**src/rtl/pipe_hazard_ctrl_pkg.sv**
```systemverilog
// pipe_ctrl_pkg: shared state encoding and register-address constants for the hazard controller
package pipe_ctrl_pkg;
    localparam int REG_ADDR_W = 5;
    localparam logic [REG_ADDR_W-1:0] ZERO_REG = 5'd0;
    typedef enum logic [1:0] {
        RUN      = 2'd0,
        MEM_WAIT = 2'd1,
        ERR      = 2'd2
    } state_e;
endpackage

```
**src/rtl/pipe_hazard_ctrl_load_use_detect.sv**
```systemverilog
// load_use_detect: flags an ID instruction that reads the destination of a load sitting in EX
module load_use_detect
    import pipe_ctrl_pkg::*;
(
    input  logic                  idex_memread_i,
    input  logic [REG_ADDR_W-1:0] idex_rt_i,
    input  logic [REG_ADDR_W-1:0] ifid_rs_i,
    input  logic [REG_ADDR_W-1:0] ifid_rt_i,
    input  logic                  ifid_uses_rt_i,
    output logic                  loaduse_o
);
    assign loaduse_o = idex_memread_i && (idex_rt_i != ZERO_REG) &&
                       ((idex_rt_i == ifid_rs_i) || (ifid_uses_rt_i && (idex_rt_i == ifid_rt_i)));
endmodule

```
**src/rtl/pipe_hazard_ctrl.sv**
```systemverilog
// pipe_hazard_ctrl: hold/flush/bubble/freeze sequencer for load-use, ID branches and data-memory waits
// Optional saturating stall/flush performance counters are built when PIPE_CTRL_PERF_EN is defined.
module pipe_hazard_ctrl
    import pipe_ctrl_pkg::*;
#(
    parameter int MEM_TIMEOUT = 16,
    parameter int CNT_W       = 32
) (
    input  logic             clk_i,
    input  logic             rst_i,
    input  logic             idex_memread_i,
    input  logic [4:0]       idex_rt_i,
    input  logic [4:0]       ifid_rs_i,
    input  logic [4:0]       ifid_rt_i,
    input  logic             ifid_uses_rt_i,
    input  logic             branch_taken_i,
    input  logic             jump_i,
    input  logic             mem_req_i,
    input  logic             mem_ready_i,
    output logic             pc_write_o,
    output logic             ifid_hold_o,
    output logic             ifid_flush_o,
    output logic             idex_bubble_o,
    output logic             freeze_o,
    output logic             err_o,
    output logic [1:0]       state_o,
    output logic [CNT_W-1:0] stall_cnt_o,
    output logic [CNT_W-1:0] flush_cnt_o
);
    localparam int WAIT_W = $clog2(MEM_TIMEOUT + 1);

    state_e              r_state, w_next;
    logic [WAIT_W-1:0]   r_wait, w_wait_inc, w_wait_nxt;
    logic                r_err;
    logic                w_loaduse, w_memstall, w_in_err, w_timeout;

    load_use_detect u_load_use_detect (
        .idex_memread_i (idex_memread_i),
        .idex_rt_i      (idex_rt_i),
        .ifid_rs_i      (ifid_rs_i),
        .ifid_rt_i      (ifid_rt_i),
        .ifid_uses_rt_i (ifid_uses_rt_i),
        .loaduse_o      (w_loaduse)
    );

    assign w_memstall = mem_req_i & ~mem_ready_i;
    assign w_in_err   = (r_state == ERR);
    // counter value after this cycle's wait; ERR once it reaches the timeout
    assign w_wait_inc = (r_state == RUN) ? WAIT_W'(1) : r_wait + 1'b1;
    assign w_timeout  = (w_wait_inc == WAIT_W'(MEM_TIMEOUT));

    always_ff @(posedge clk_i) begin
        if (rst_i) begin
            r_state <= RUN;
            r_wait  <= '0;
            r_err   <= 1'b0;
        end else begin
            r_state <= w_next;
            r_wait  <= w_wait_nxt;
            r_err   <= r_err | (w_next == ERR);
        end
    end

    always_comb begin
        w_next        = w_in_err ? ERR : w_memstall ? (w_timeout ? ERR : MEM_WAIT) : RUN;
        w_wait_nxt    = w_in_err ? r_wait : w_memstall ? w_wait_inc : '0;
        pc_write_o    = 1'b1;
        ifid_hold_o   = 1'b0;
        ifid_flush_o  = 1'b0;
        idex_bubble_o = 1'b0;
        freeze_o      = 1'b0;
        if (rst_i) begin
            pc_write_o   = 1'b0;
            ifid_flush_o = 1'b1;
        end else if (w_in_err || w_memstall) begin
            pc_write_o  = 1'b0;
            ifid_hold_o = 1'b1;
            freeze_o    = 1'b1;
        end else if (w_loaduse) begin
            pc_write_o    = 1'b0;
            ifid_hold_o   = 1'b1;
            idex_bubble_o = 1'b1;
        end else if (branch_taken_i || jump_i) begin
            ifid_flush_o = 1'b1;
        end
    end

    assign err_o   = r_err;
    assign state_o = rst_i ? RUN : r_state;

`ifdef PIPE_CTRL_PERF_EN
    logic [CNT_W-1:0] r_stall_cnt, r_flush_cnt;

    always_ff @(posedge clk_i) begin
        if (rst_i) begin
            r_stall_cnt <= '0;
            r_flush_cnt <= '0;
        end else begin
            if (ifid_hold_o && !(&r_stall_cnt)) r_stall_cnt <= r_stall_cnt + 1'b1;
            if (ifid_flush_o && !(&r_flush_cnt)) r_flush_cnt <= r_flush_cnt + 1'b1;
        end
    end

    assign stall_cnt_o = r_stall_cnt;
    assign flush_cnt_o = r_flush_cnt;
`else
    assign stall_cnt_o = '0;
    assign flush_cnt_o = '0;
`endif
endmodule

```
**config.mk**
```make
export PLATFORM = ihp-sg13g2
export DESIGN_NAME = pipe_hazard_ctrl
export DESIGN_NICKNAME = d
export VERILOG_FILES = /design/src/rtl/pipe_hazard_ctrl_pkg.sv /design/src/rtl/pipe_hazard_ctrl_load_use_detect.sv /design/src/rtl/pipe_hazard_ctrl.sv
export SDC_FILE = /design/constraint.sdc
export NUM_CORES = 1
export LEC_CHECK = 0
export ABC_AREA = 1
export BUFFER_PORTS_ARGS = -buffer_cell sg13g2_buf_2
export CORE_MARGIN = 25
export CORE_UTILIZATION = 40
export CTS_BUF_LIST = sg13g2_buf_8
export DETAILED_ROUTE_END_ITERATION = 8
export GPL_TIMING_DRIVEN = 0
export PLACE_DENSITY = 0.83
export SYNTH_ARGS = -nofsm -noshare
export SYNTH_HDL_FRONTEND = slang
export SYNTH_SLANG_ARGS = --single-unit
```
**constraint.sdc**
```tcl
create_clock -name clk_i -period 1 [get_ports clk_i]
set_input_delay 0.15 -clock clk_i [delete_from_list [all_inputs] [get_ports clk_i]]
set_output_delay 0.15 -clock clk_i [all_outputs]
set_load 0.02 [all_outputs]
```
# Word-level counts from Yosys, hierarchy flattened
# Index checks and enable logic that the tools add are counted.
dict set report classes {
  add_sub_neg 1
  eq_ne 5
  muxes 20
  n_bitwise 3
  reduce_logical 8
}
# operator n
set op_table {}
lappend op_table {{$mux W1} 14}
lappend op_table {{$eq A5 B5 Y1} 2}
lappend op_table {{$mux W5} 2}
lappend op_table {{$mux W2} 4}
lappend op_table {{$add A5 B1 Y5 const B} 1}
lappend op_table {{$eq A5 B5 Y1 const B} 1}
lappend op_table {{$reduce_bool A5 Y1} 1}
lappend op_table {{$eq A2 B2 Y1 const B} 2}
lappend op_table {{$logic_and A1 B1 Y1} 3}
lappend op_table {{$logic_or A1 B1 Y1} 3}
lappend op_table {{$logic_not A2 Y1} 1}
lappend op_table {{$and A1 B1 Y1} 1}
lappend op_table {{$not A1 Y1} 1}
lappend op_table {{$or A1 B1 Y1} 1}
dict set report totals {
  register_bits 8
  input_bits 23
  output_inout_bits 72
  word_cells 40
}

# Depth between registers and ports, before layout
# Gate-level depths: netlist of the first run.
dict set report logic_depth {
  ltp_word 8
  depth_mapped 9
  ltp_nobuf 9
}

# Cells and area by module
# Synthesis of the first run repeated with hierarchy kept, for this count alone.
dict set report hier_totals {
  cells_unflattened 159
  hier_area_um2 1614.8
}
# module instances cells_per_inst area_per_inst_um2 seq_area_each_um2
set by_module_without_submodules {}
lappend by_module_without_submodules {pipe_hazard_ctrl 1 125 1311.8 391.9}
lappend by_module_without_submodules {load_use_detect 1 34 303.0 0.0}

# Worst setup path before layout of the first run
# Ideal clock, no wire load.
dict set report synth_timing {
  path_type {register -> output}
  from {register r_state[0]}
  to {output ifid_flush_o}
  arrival_time_ns 0.747
  required_ns 0.850
  slack_ns 0.103
  stages_incl_launch_ff 7
  n_path_buf 0
  cell_sequence {dfrbpq_1 > nor2_2 > nor2_2 > nor2_2 > inv_1 > nand2_2 > nor2b_1}
}
dict set report synth_via {
  elab_chain_cells 4
}
# item line_no
set synth_lines {}
lappend synth_lines {{from (decl)} pipe_hazard_ctrl.sv:32} ;# state_e r_state, w_next;
lappend synth_lines {{from (signal assigned)} pipe_hazard_ctrl.sv:58} ;# r_state <= w_next;
lappend synth_lines {{$eq A2 B2 Y1} pipe_hazard_ctrl.sv:47} ;# assign w_in_err = (r_state == ERR);
lappend synth_lines {{$logic_or A1 B1 Y1} pipe_hazard_ctrl.sv:75} ;# end else if (w_in_err || w_memstall) begin
lappend synth_lines {{$mux W1} pipe_hazard_ctrl.sv:75}
lappend synth_lines {{$mux W1} pipe_hazard_ctrl.sv:72} ;# if (rst_i) begin
lappend synth_lines {{to (decl)} pipe_hazard_ctrl.sv:22} ;# output logic ifid_flush_o,
# No other way between the ends.

# Worst setup path in the final report of the first run
dict set report layout_timing {
  from {input idex_rt_i[0]}
  to {output ifid_flush_o}
}
dict set report layout_via {
  elab_chain_cells 7
  word_cells_on_any_way 10
  classes_between {2 x eq/ne; 3 x mux; 5 x reduce/logical}
}
# item line_no
set layout_lines {}
lappend layout_lines {{from (decl)} pipe_hazard_ctrl.sv:12} ;# input logic [4:0] idex_rt_i,
lappend layout_lines {{$eq A5 B5 Y1} pipe_hazard_ctrl_load_use_detect.sv:13} ;# ((idex_rt_i == ifid_rs_i) || (ifid_uses_rt_i && (idex_rt_i == ifid_rt_i)));
lappend layout_lines {{$logic_and A1 B1 Y1} pipe_hazard_ctrl_load_use_detect.sv:13}
lappend layout_lines {{$logic_or A1 B1 Y1} pipe_hazard_ctrl_load_use_detect.sv:13}
lappend layout_lines {{$logic_and A1 B1 Y1 (*)} pipe_hazard_ctrl_load_use_detect.sv:12} ;# assign loaduse_o = idex_memread_i && (idex_rt_i != ZERO_REG) &&
lappend layout_lines {{$mux W1 (*)} pipe_hazard_ctrl.sv:79} ;# end else if (w_loaduse) begin
lappend layout_lines {{$mux W1 (*)} pipe_hazard_ctrl.sv:75}
lappend layout_lines {{$mux W1 (*)} pipe_hazard_ctrl.sv:72}
# Every way passes the cells marked *; elsewhere a longest branch is shown, timed or not.

==> flow_metrics.tcl, run 1 <==
set metrics [dict create \
    outcome "finished with violations" \
    violations "negative setup slack" \
    final_area_sq_um 2620 \
    min_path_cells 2 \
    hpwl_um 4490 \
    drt_wl_total_um 5230 \
    grt_first_pass_wirelength_um 7160 \
    yosysWarningCount 1 \
    pre_cts_ws_ns -0.0273 \
    critPathTopFamily "simple AND/OR/NAND/NOR gates" \
    fp-row-count 16 \
    slowest_stage "nand3_1" \
    synth.top_cells.by_count "buf_1, nand2_1, nor2_1" \
    timing.rr.start "r_wait[2]" \
    startpoint_type "primary input" \
    peakVddDrop_mv 3.05 \
    clock_sink_count 8 \
    clockBufferDepth 2 \
    crit_buf_inv 2 \
    dp.cells 252 \
    rsz0062_at_grt "true" \
    area_delta_synth_final_pct 66.1 \
    clk_pin_slew_ns 0.02 \
    start_util_pct 42.2 \
    die_h_um 113 \
    insertion_delay_ns 0.12 \
    finalHoldViolCount 0 \
    antenna_found_initial 0 \
    crit_fanout 3 \
    worst_slew_pin_slew_ns 0.142 \
    synth_area_leaders "buf_1, dfrbpq_1, nand2_1" \
    layout_setup_ws_ns -0.0148 \
    cts-root-buf "buf_8" \
    synth_cell_types 23 \
    clock_skew_ns 0.000546 \
    r2r_slack_ns 0.11 \
    path_class "in2out" \
    fmax_mhz 985 \
    instances_no_fill 257 \
    syn_inst 152 \
    portBuffers 30 \
    max_stage_delay_ns 0.12 \
    firstDrtPassIters 4 \
    htreeDepth 1 \
    slew_violations 0 \
    ys_seq_area_share_pct 24.8 \
    drt_iter0_markers 46 \
    num_vias 943 \
    drive_gt1_share_pct 21.0 \
    power_per_cell_area_nw_per_um2 401 \
    syn_area_sq_um 1580 \
    antennaDiodeCount 0 \
    final_nets 282 \
    die_w_um 113 \
    wire_per_inst_um 20.4 \
    grt_overflow 0 \
    finalCritPeriodShare_pct 101 \
    coreArea_sq_um 3740 \
    gp_congestion 0.555 \
    drt-vias-per-instance 3.67 \
    grt_pass1_vias 941 \
    hold_buffers 0 \
    num_io_pins 95 \
    reg2reg_to "err_o" \
    ff2ff_path_depth 5 \
    p_leak_nw 86.3 \
    cpMostUsedCell "nand2_2" \
    cp-end-kind "output pin" \
    period_needed_ns 1.01 \
    relSlewSlack_pct 94.3 \
    maxCapViolCount 0 \
    hp-class "in2reg" \
    synth-seq-cells 8 \
    cts_inserted_buffers 3 \
    grt_usage_pct 5.46 \
    route.detailed.drc 0 \
    crit_chain "buf_16, xnor2_1, nand2_1, nor2b_2, nand2_2, nand2_2, nand3_1, nand2_2, nor2b_1, buf_2" \
    crit_required_ns 0.85 \
    die_area_sq_um 12700 \
    setup_viol 2 \
    min_to "r_wait[4]" \
    synth_ff_type "dfrbpq_1" \
    yosysMostFrequentCell "buf_1" \
    cts_tree "done" \
    postSynthAreaPerCell_sq_um 10.4 \
    drv_fanout 0 \
    nWellTaps 0 \
    crit_arrival_ns 0.86 \
    whs_ns 0.220 \
    synth_top_cell_by_area "buf_1" \
    yosysTopAreaCellShare_pct 29.4 \
    placed_area_sq_um 2360 \
    min_from "rst_i" \
    grt_max_degree 9 \
    ant_nets 0 \
]
==> cells by family (layout without fill, tap and decap cells) <==
kind of cell / after synthesis / count (layout) / synth area share, %
xor+xnor: 9 / 9 / 8.28
compound gates: 7 / 7 / 4.60
flops: 8 / 8 / 24.8
simple gates: 48 / 48 / 26.9
other cells: 2 / 72 / 0.920
buf+inv: 78 / 113 / 34.5
==> cell usage in the layout, fill, tap and decap left out <==
cell / synthesis / layout
nor3_1: 2 / 2
buf_8: 0 / 11
inv_1: 12 / 10
buf_1: 64 / 66
buf_2: 0 / 21
tiehi: 1 / 8
nor4_2: 1 / 1
nor2b_2: 1 / 1
nor2_1: 13 / 12
nor2b_1: 3 / 3
nand2_2: 5 / 10
dfrbpq_1: 8 / 8
xor2_1: 5 / 5
inv_2: 2 / 4
nand2b_1: 1 / 1
a21oi_1: 5 / 5
a21o_1: 1 / 1
xnor2_1: 4 / 4
nand3_1: 3 / 3
nand4_1: 1 / 1
nor2_2: 4 / 5
nand2_1: 13 / 8
buf_16: 0 / 1
a221oi_1: 1 / 1
tielo: 1 / 64
nor4_1: 1 / 1
==> repair_timing <==
action                     CTS  global route
resized for setup            3            15
gates cloned                 0             0
setup endpoints to repair    2             4
pin swaps                    7            10
hold endpoints to repair     0             0
setup buffers                3             0
==> worst max path at each step <==
stage,startpoint,endpoint,depth (start not counted)
2_1_floorplan,r_state[0],ifid_flush_o,6
6_report,idex_rt_i[0],ifid_flush_o,10
3_5_place_dp,idex_rt_i[3],idex_bubble_o,10
3_3_place_gp,idex_rt_i[3],idex_bubble_o,10
4_1_cts,ifid_rs_i[0],idex_bubble_o,9
5_1_grt,idex_rt_i[3],ifid_flush_o,11
==> state kept, by name, indices dropped and copies added (netlist names) <==
| name | flops |
|---|---|
| err_o | 1 |
| r_state | 2 |
| r_wait | 5 |
==> metal layers <==
| metal | wire, um | up-vias | part of all wire [%] | global-route usage (%) |
|---|---|---|---|---|
| Metal1 | - | 545 | - | - |
| Metal2 | 3210 | 377 | 61 | 14.8 |
| Metal3 | 1920 | 21 | 37 | 7.88 |
| Metal4 | 106 | 0 | 2.0 | 0 |
| Metal5 | 0 | - | 0 | 0 |
==> area by class of cell <==
class	count	area, sq um
Buffer	64	464
Clock buffer	3	70.8
Fill cell	201	1120
Inverter	14	83.5
Multi-Input combinational cell	64	650
Sequential cell	8	392
Tie cell	72	523
Timing Repair Buffer	32	439
==> metrics by stage <==
step	total power, mW	util (%)	TNS [ns]
after global routing	1.10	70.0	-0.220
final	1.05	70.0	-0.0245
after CTS	1.00	66.3	-0.00230
after detailed placement	0.693	63.0	-0.0443
after global placement	0.690	63.0	0
after floorplan	0.640	-	0
==> power breakdown <==
group,internal [mW],switching (mW)
Sequential,0.438,0.00209
Clock,0.220,0.0820
Combinational,0.124,0.187
Total,0.781,0.271
(Power assumes the default switching activity.)
==> inputs of run 2 (changes only) <==
--- a/config.mk
+++ b/config.mk
@@ -8,11 +8,12 @@
 export ABC_AREA = 1
 export BUFFER_PORTS_ARGS = -buffer_cell sg13g2_buf_2
 export CORE_MARGIN = 25
-export CORE_UTILIZATION = 40
+export CORE_UTILIZATION = 41
 export CTS_BUF_LIST = sg13g2_buf_8
 export DETAILED_ROUTE_END_ITERATION = 8
 export GPL_TIMING_DRIVEN = 0
-export PLACE_DENSITY = 0.83
+export PLACE_DENSITY = 0.84
 export SYNTH_ARGS = -nofsm -noshare
 export SYNTH_HDL_FRONTEND = slang
+export SYNTH_HIERARCHICAL = 1
 export SYNTH_SLANG_ARGS = --single-unit
==> run 2 against run 1 <==
The run still ends with negative setup slack unresolved; worst hold slack worse by 0.0096 ns; non-clock buffer count up 6; core utilization up 2.2 points; clock skew about the same; register-to-register slack better by 0.06 ns; flip-flop and latch count unchanged; first-iteration DRC count up 37%; wire length up 0.96%; largest cell class unchanged.
==> flow_metrics.tcl, run 2 <==
set metrics [dict create \
    outcome "finished with violations" \
    violations "negative setup slack" \
    ys_seq_area_share_pct 24.3 \
    syn_area_sq_um 1610 \
    synth_ff_type "dfrbpq_1" \
    crit_fanout 4 \
    final_nets 294 \
    synth_top_cell_by_area "buf_1" \
    drt-vias-per-instance 3.63 \
    die_w_um 113 \
    gp_congestion 0.557 \
    instances_no_fill 269 \
    grt_use_metal2_pct 16.5 \
    startpoint_type "primary input" \
    antennaDiodeCount 0 \
    period_needed_ns 1.01 \
    grt_first_pass_wirelength_um 7460 \
    p_total_mw 1.07 \
    die_area_sq_um 12700 \
    firstDrtPassIters 4 \
    top_register "r_wait" \
    finalCritPeriodShare_pct 101 \
    nWellTaps 0 \
    syn_inst 159 \
    dp.cells 260 \
    coreArea_sq_um 3740 \
    yosysTopAreaCellShare_pct 29.2 \
    hpwl_um 4550 \
    cp-end-kind "output pin" \
    postSynthAreaPerCell_sq_um 10.2 \
    grt_overflow 0 \
    fin_util_pct 72.2 \
    fp-row-count 16 \
    drt_wl_total_um 5280 \
    clk_pin_slew_ns 0.02 \
    area_delta_synth_final_pct 67.5 \
    clock_sink_count 8 \
    crit_arrival_ns 0.86 \
    yosysWarningCount 4 \
    num_io_pins 95 \
    die_h_um 113 \
    worst_slew_pin_slew_ns 0.174 \
    fmax_mhz 986 \
    metal3_usage_pct 7.62 \
    drv_fanout 0 \
    slew_violations 0 \
    portBuffers 30 \
    synth-seq-cells 8 \
    route.detailed.drc 0 \
    largest_reg_flops 5 \
    final_cell_mix "buf_1, tielo, buf_2" \
    drt_iter0_markers 63 \
    clockBufferDepth 2 \
    maxCapViolCount 0 \
    final_common_cell "buf_1" \
    power_per_cell_area_nw_per_um2 394 \
    ff2ff_path_depth 7 \
    grt_use_metal4_pct 0.228 \
    crit_required_ns 0.85 \
    yosysMostFrequentCell "buf_1" \
    cts-root-buf "buf_8" \
    setup_viol 3 \
    whs_ns 0.210 \
    p_leak_nw 77.1 \
    top_usage_layer "Metal2" \
    path_class "in2out" \
    peakVddDrop_mv 2.67 \
    placed_area_sq_um 2410 \
    cts_tree "done" \
    insertion_delay_ns 0.12 \
    grt_max_degree 9 \
    grt_usage_pct 5.79 \
    finalHoldViolCount 0 \
    final_area_sq_um 2710 \
    synth_area_leaders "buf_1, dfrbpq_1, nand2_1" \
    cts_inserted_buffers 3 \
    wire_per_inst_um 19.6 \
    relSlewSlack_pct 93.1 \
    layout_setup_ws_ns -0.0142 \
    antenna_found_initial 0 \
    htreeDepth 1 \
    drive_gt1_share_pct 24.5 \
    ant_nets 0 \
    hp-class "in2reg" \
    min_path_cells 3 \
    rsz0062_at_grt "true" \
    start_util_pct 43.1 \
    synth.top_cells.by_count "buf_1, nand2_1, nor2_1" \
    grt_pass1_vias 993 \
    clock_skew_ns 0.000533 \
    num_vias 977 \
    synth_cell_types 19 \
]
## run 2: cell count changes after synthesis, sizes merged, moves of 2 or more
cell,previous run,this run
a21oi,5,8
nand2b,1,5
nor4,2,0
xor2,5,3
nor3,2,8
nand2,18,20
## run 2: logic make-up (layout without fill, tap and decap cells)
logic type | after synthesis | count (layout) | synth area share [%]
and+or+nand+nor | 56 | 56 | 30.6
DFF | 8 | 8 | 24.3
other | 2 | 72 | 0.899
xor gates and xnor gates | 6 | 6 | 5.39
buffers and inverters | 78 | 118 | 33.8
AOI/OAI and AO/OA | 9 | 9 | 5.06
## run 2: critical path, stage by stage
cell	delay (ns)
buf_16	0.05
nand2b_1	0.07
nand2_2	0.05
nor2_2	0.06
nand3_1	0.12
a21oi_2	0.10
inv_2	0.06
a21oi_2	0.08
nor2_2	0.05
buf_8	0.08
## run 2: repair_timing
item / in CTS / in global routing
gates resized for setup: 12 / 13
setup buffers: 0 / 6
pin swaps: 9 / 6
endpoints found under the setup margin: 3 / 5
hold buffers: 0 / 0
## run 2: layout make-up
| class | instances | area (sq um) |
|---|---|---|
| timing repair buffer | 37 | 446 |
| multi-input combinational | 71 | 720 |
| sequential | 8 | 392 |
| inverter | 13 | 81.6 |
| buffer | 65 | 472 |
| tie | 72 | 523 |
| fill | 215 | 1040 |
| clock buffer | 3 | 70.8 |
## run 2: final timing paths
path                   to  slack (ns)    startpoint
max          ifid_flush_o       -0.01  idex_rt_i[3]
min            r_state[0]        0.21     mem_req_i
max reg2reg     r_wait[4]        0.17    r_state[1]
min reg2reg         err_o        0.29         err_o
## run 2: where the power goes
| group | switching (mW) | internal [mW] |
|---|---|---|
| sequential | 0.00212 | 0.437 |
| clock | 0.0885 | 0.220 |
| combinational | 0.190 | 0.127 |
| total | 0.281 | 0.785 |
## run 2: metal layers
layer   vias up  routed length, um
Metal1      575                  -
Metal2      386               3340
Metal3       16               1840
Metal4        0                105
Metal5        -                  0
## run 2: per-stage QoR
stage | TNS (ns) | setup slack (ns)
after CTS | -0.0689 | -0.0425
after global routing | -0.306 | -0.0844
after detailed placement | -0.222 | -0.109
final | -0.0178 | -0.0142
after global placement | -0.112 | -0.0467
after floorplan | 0 | 0.0735
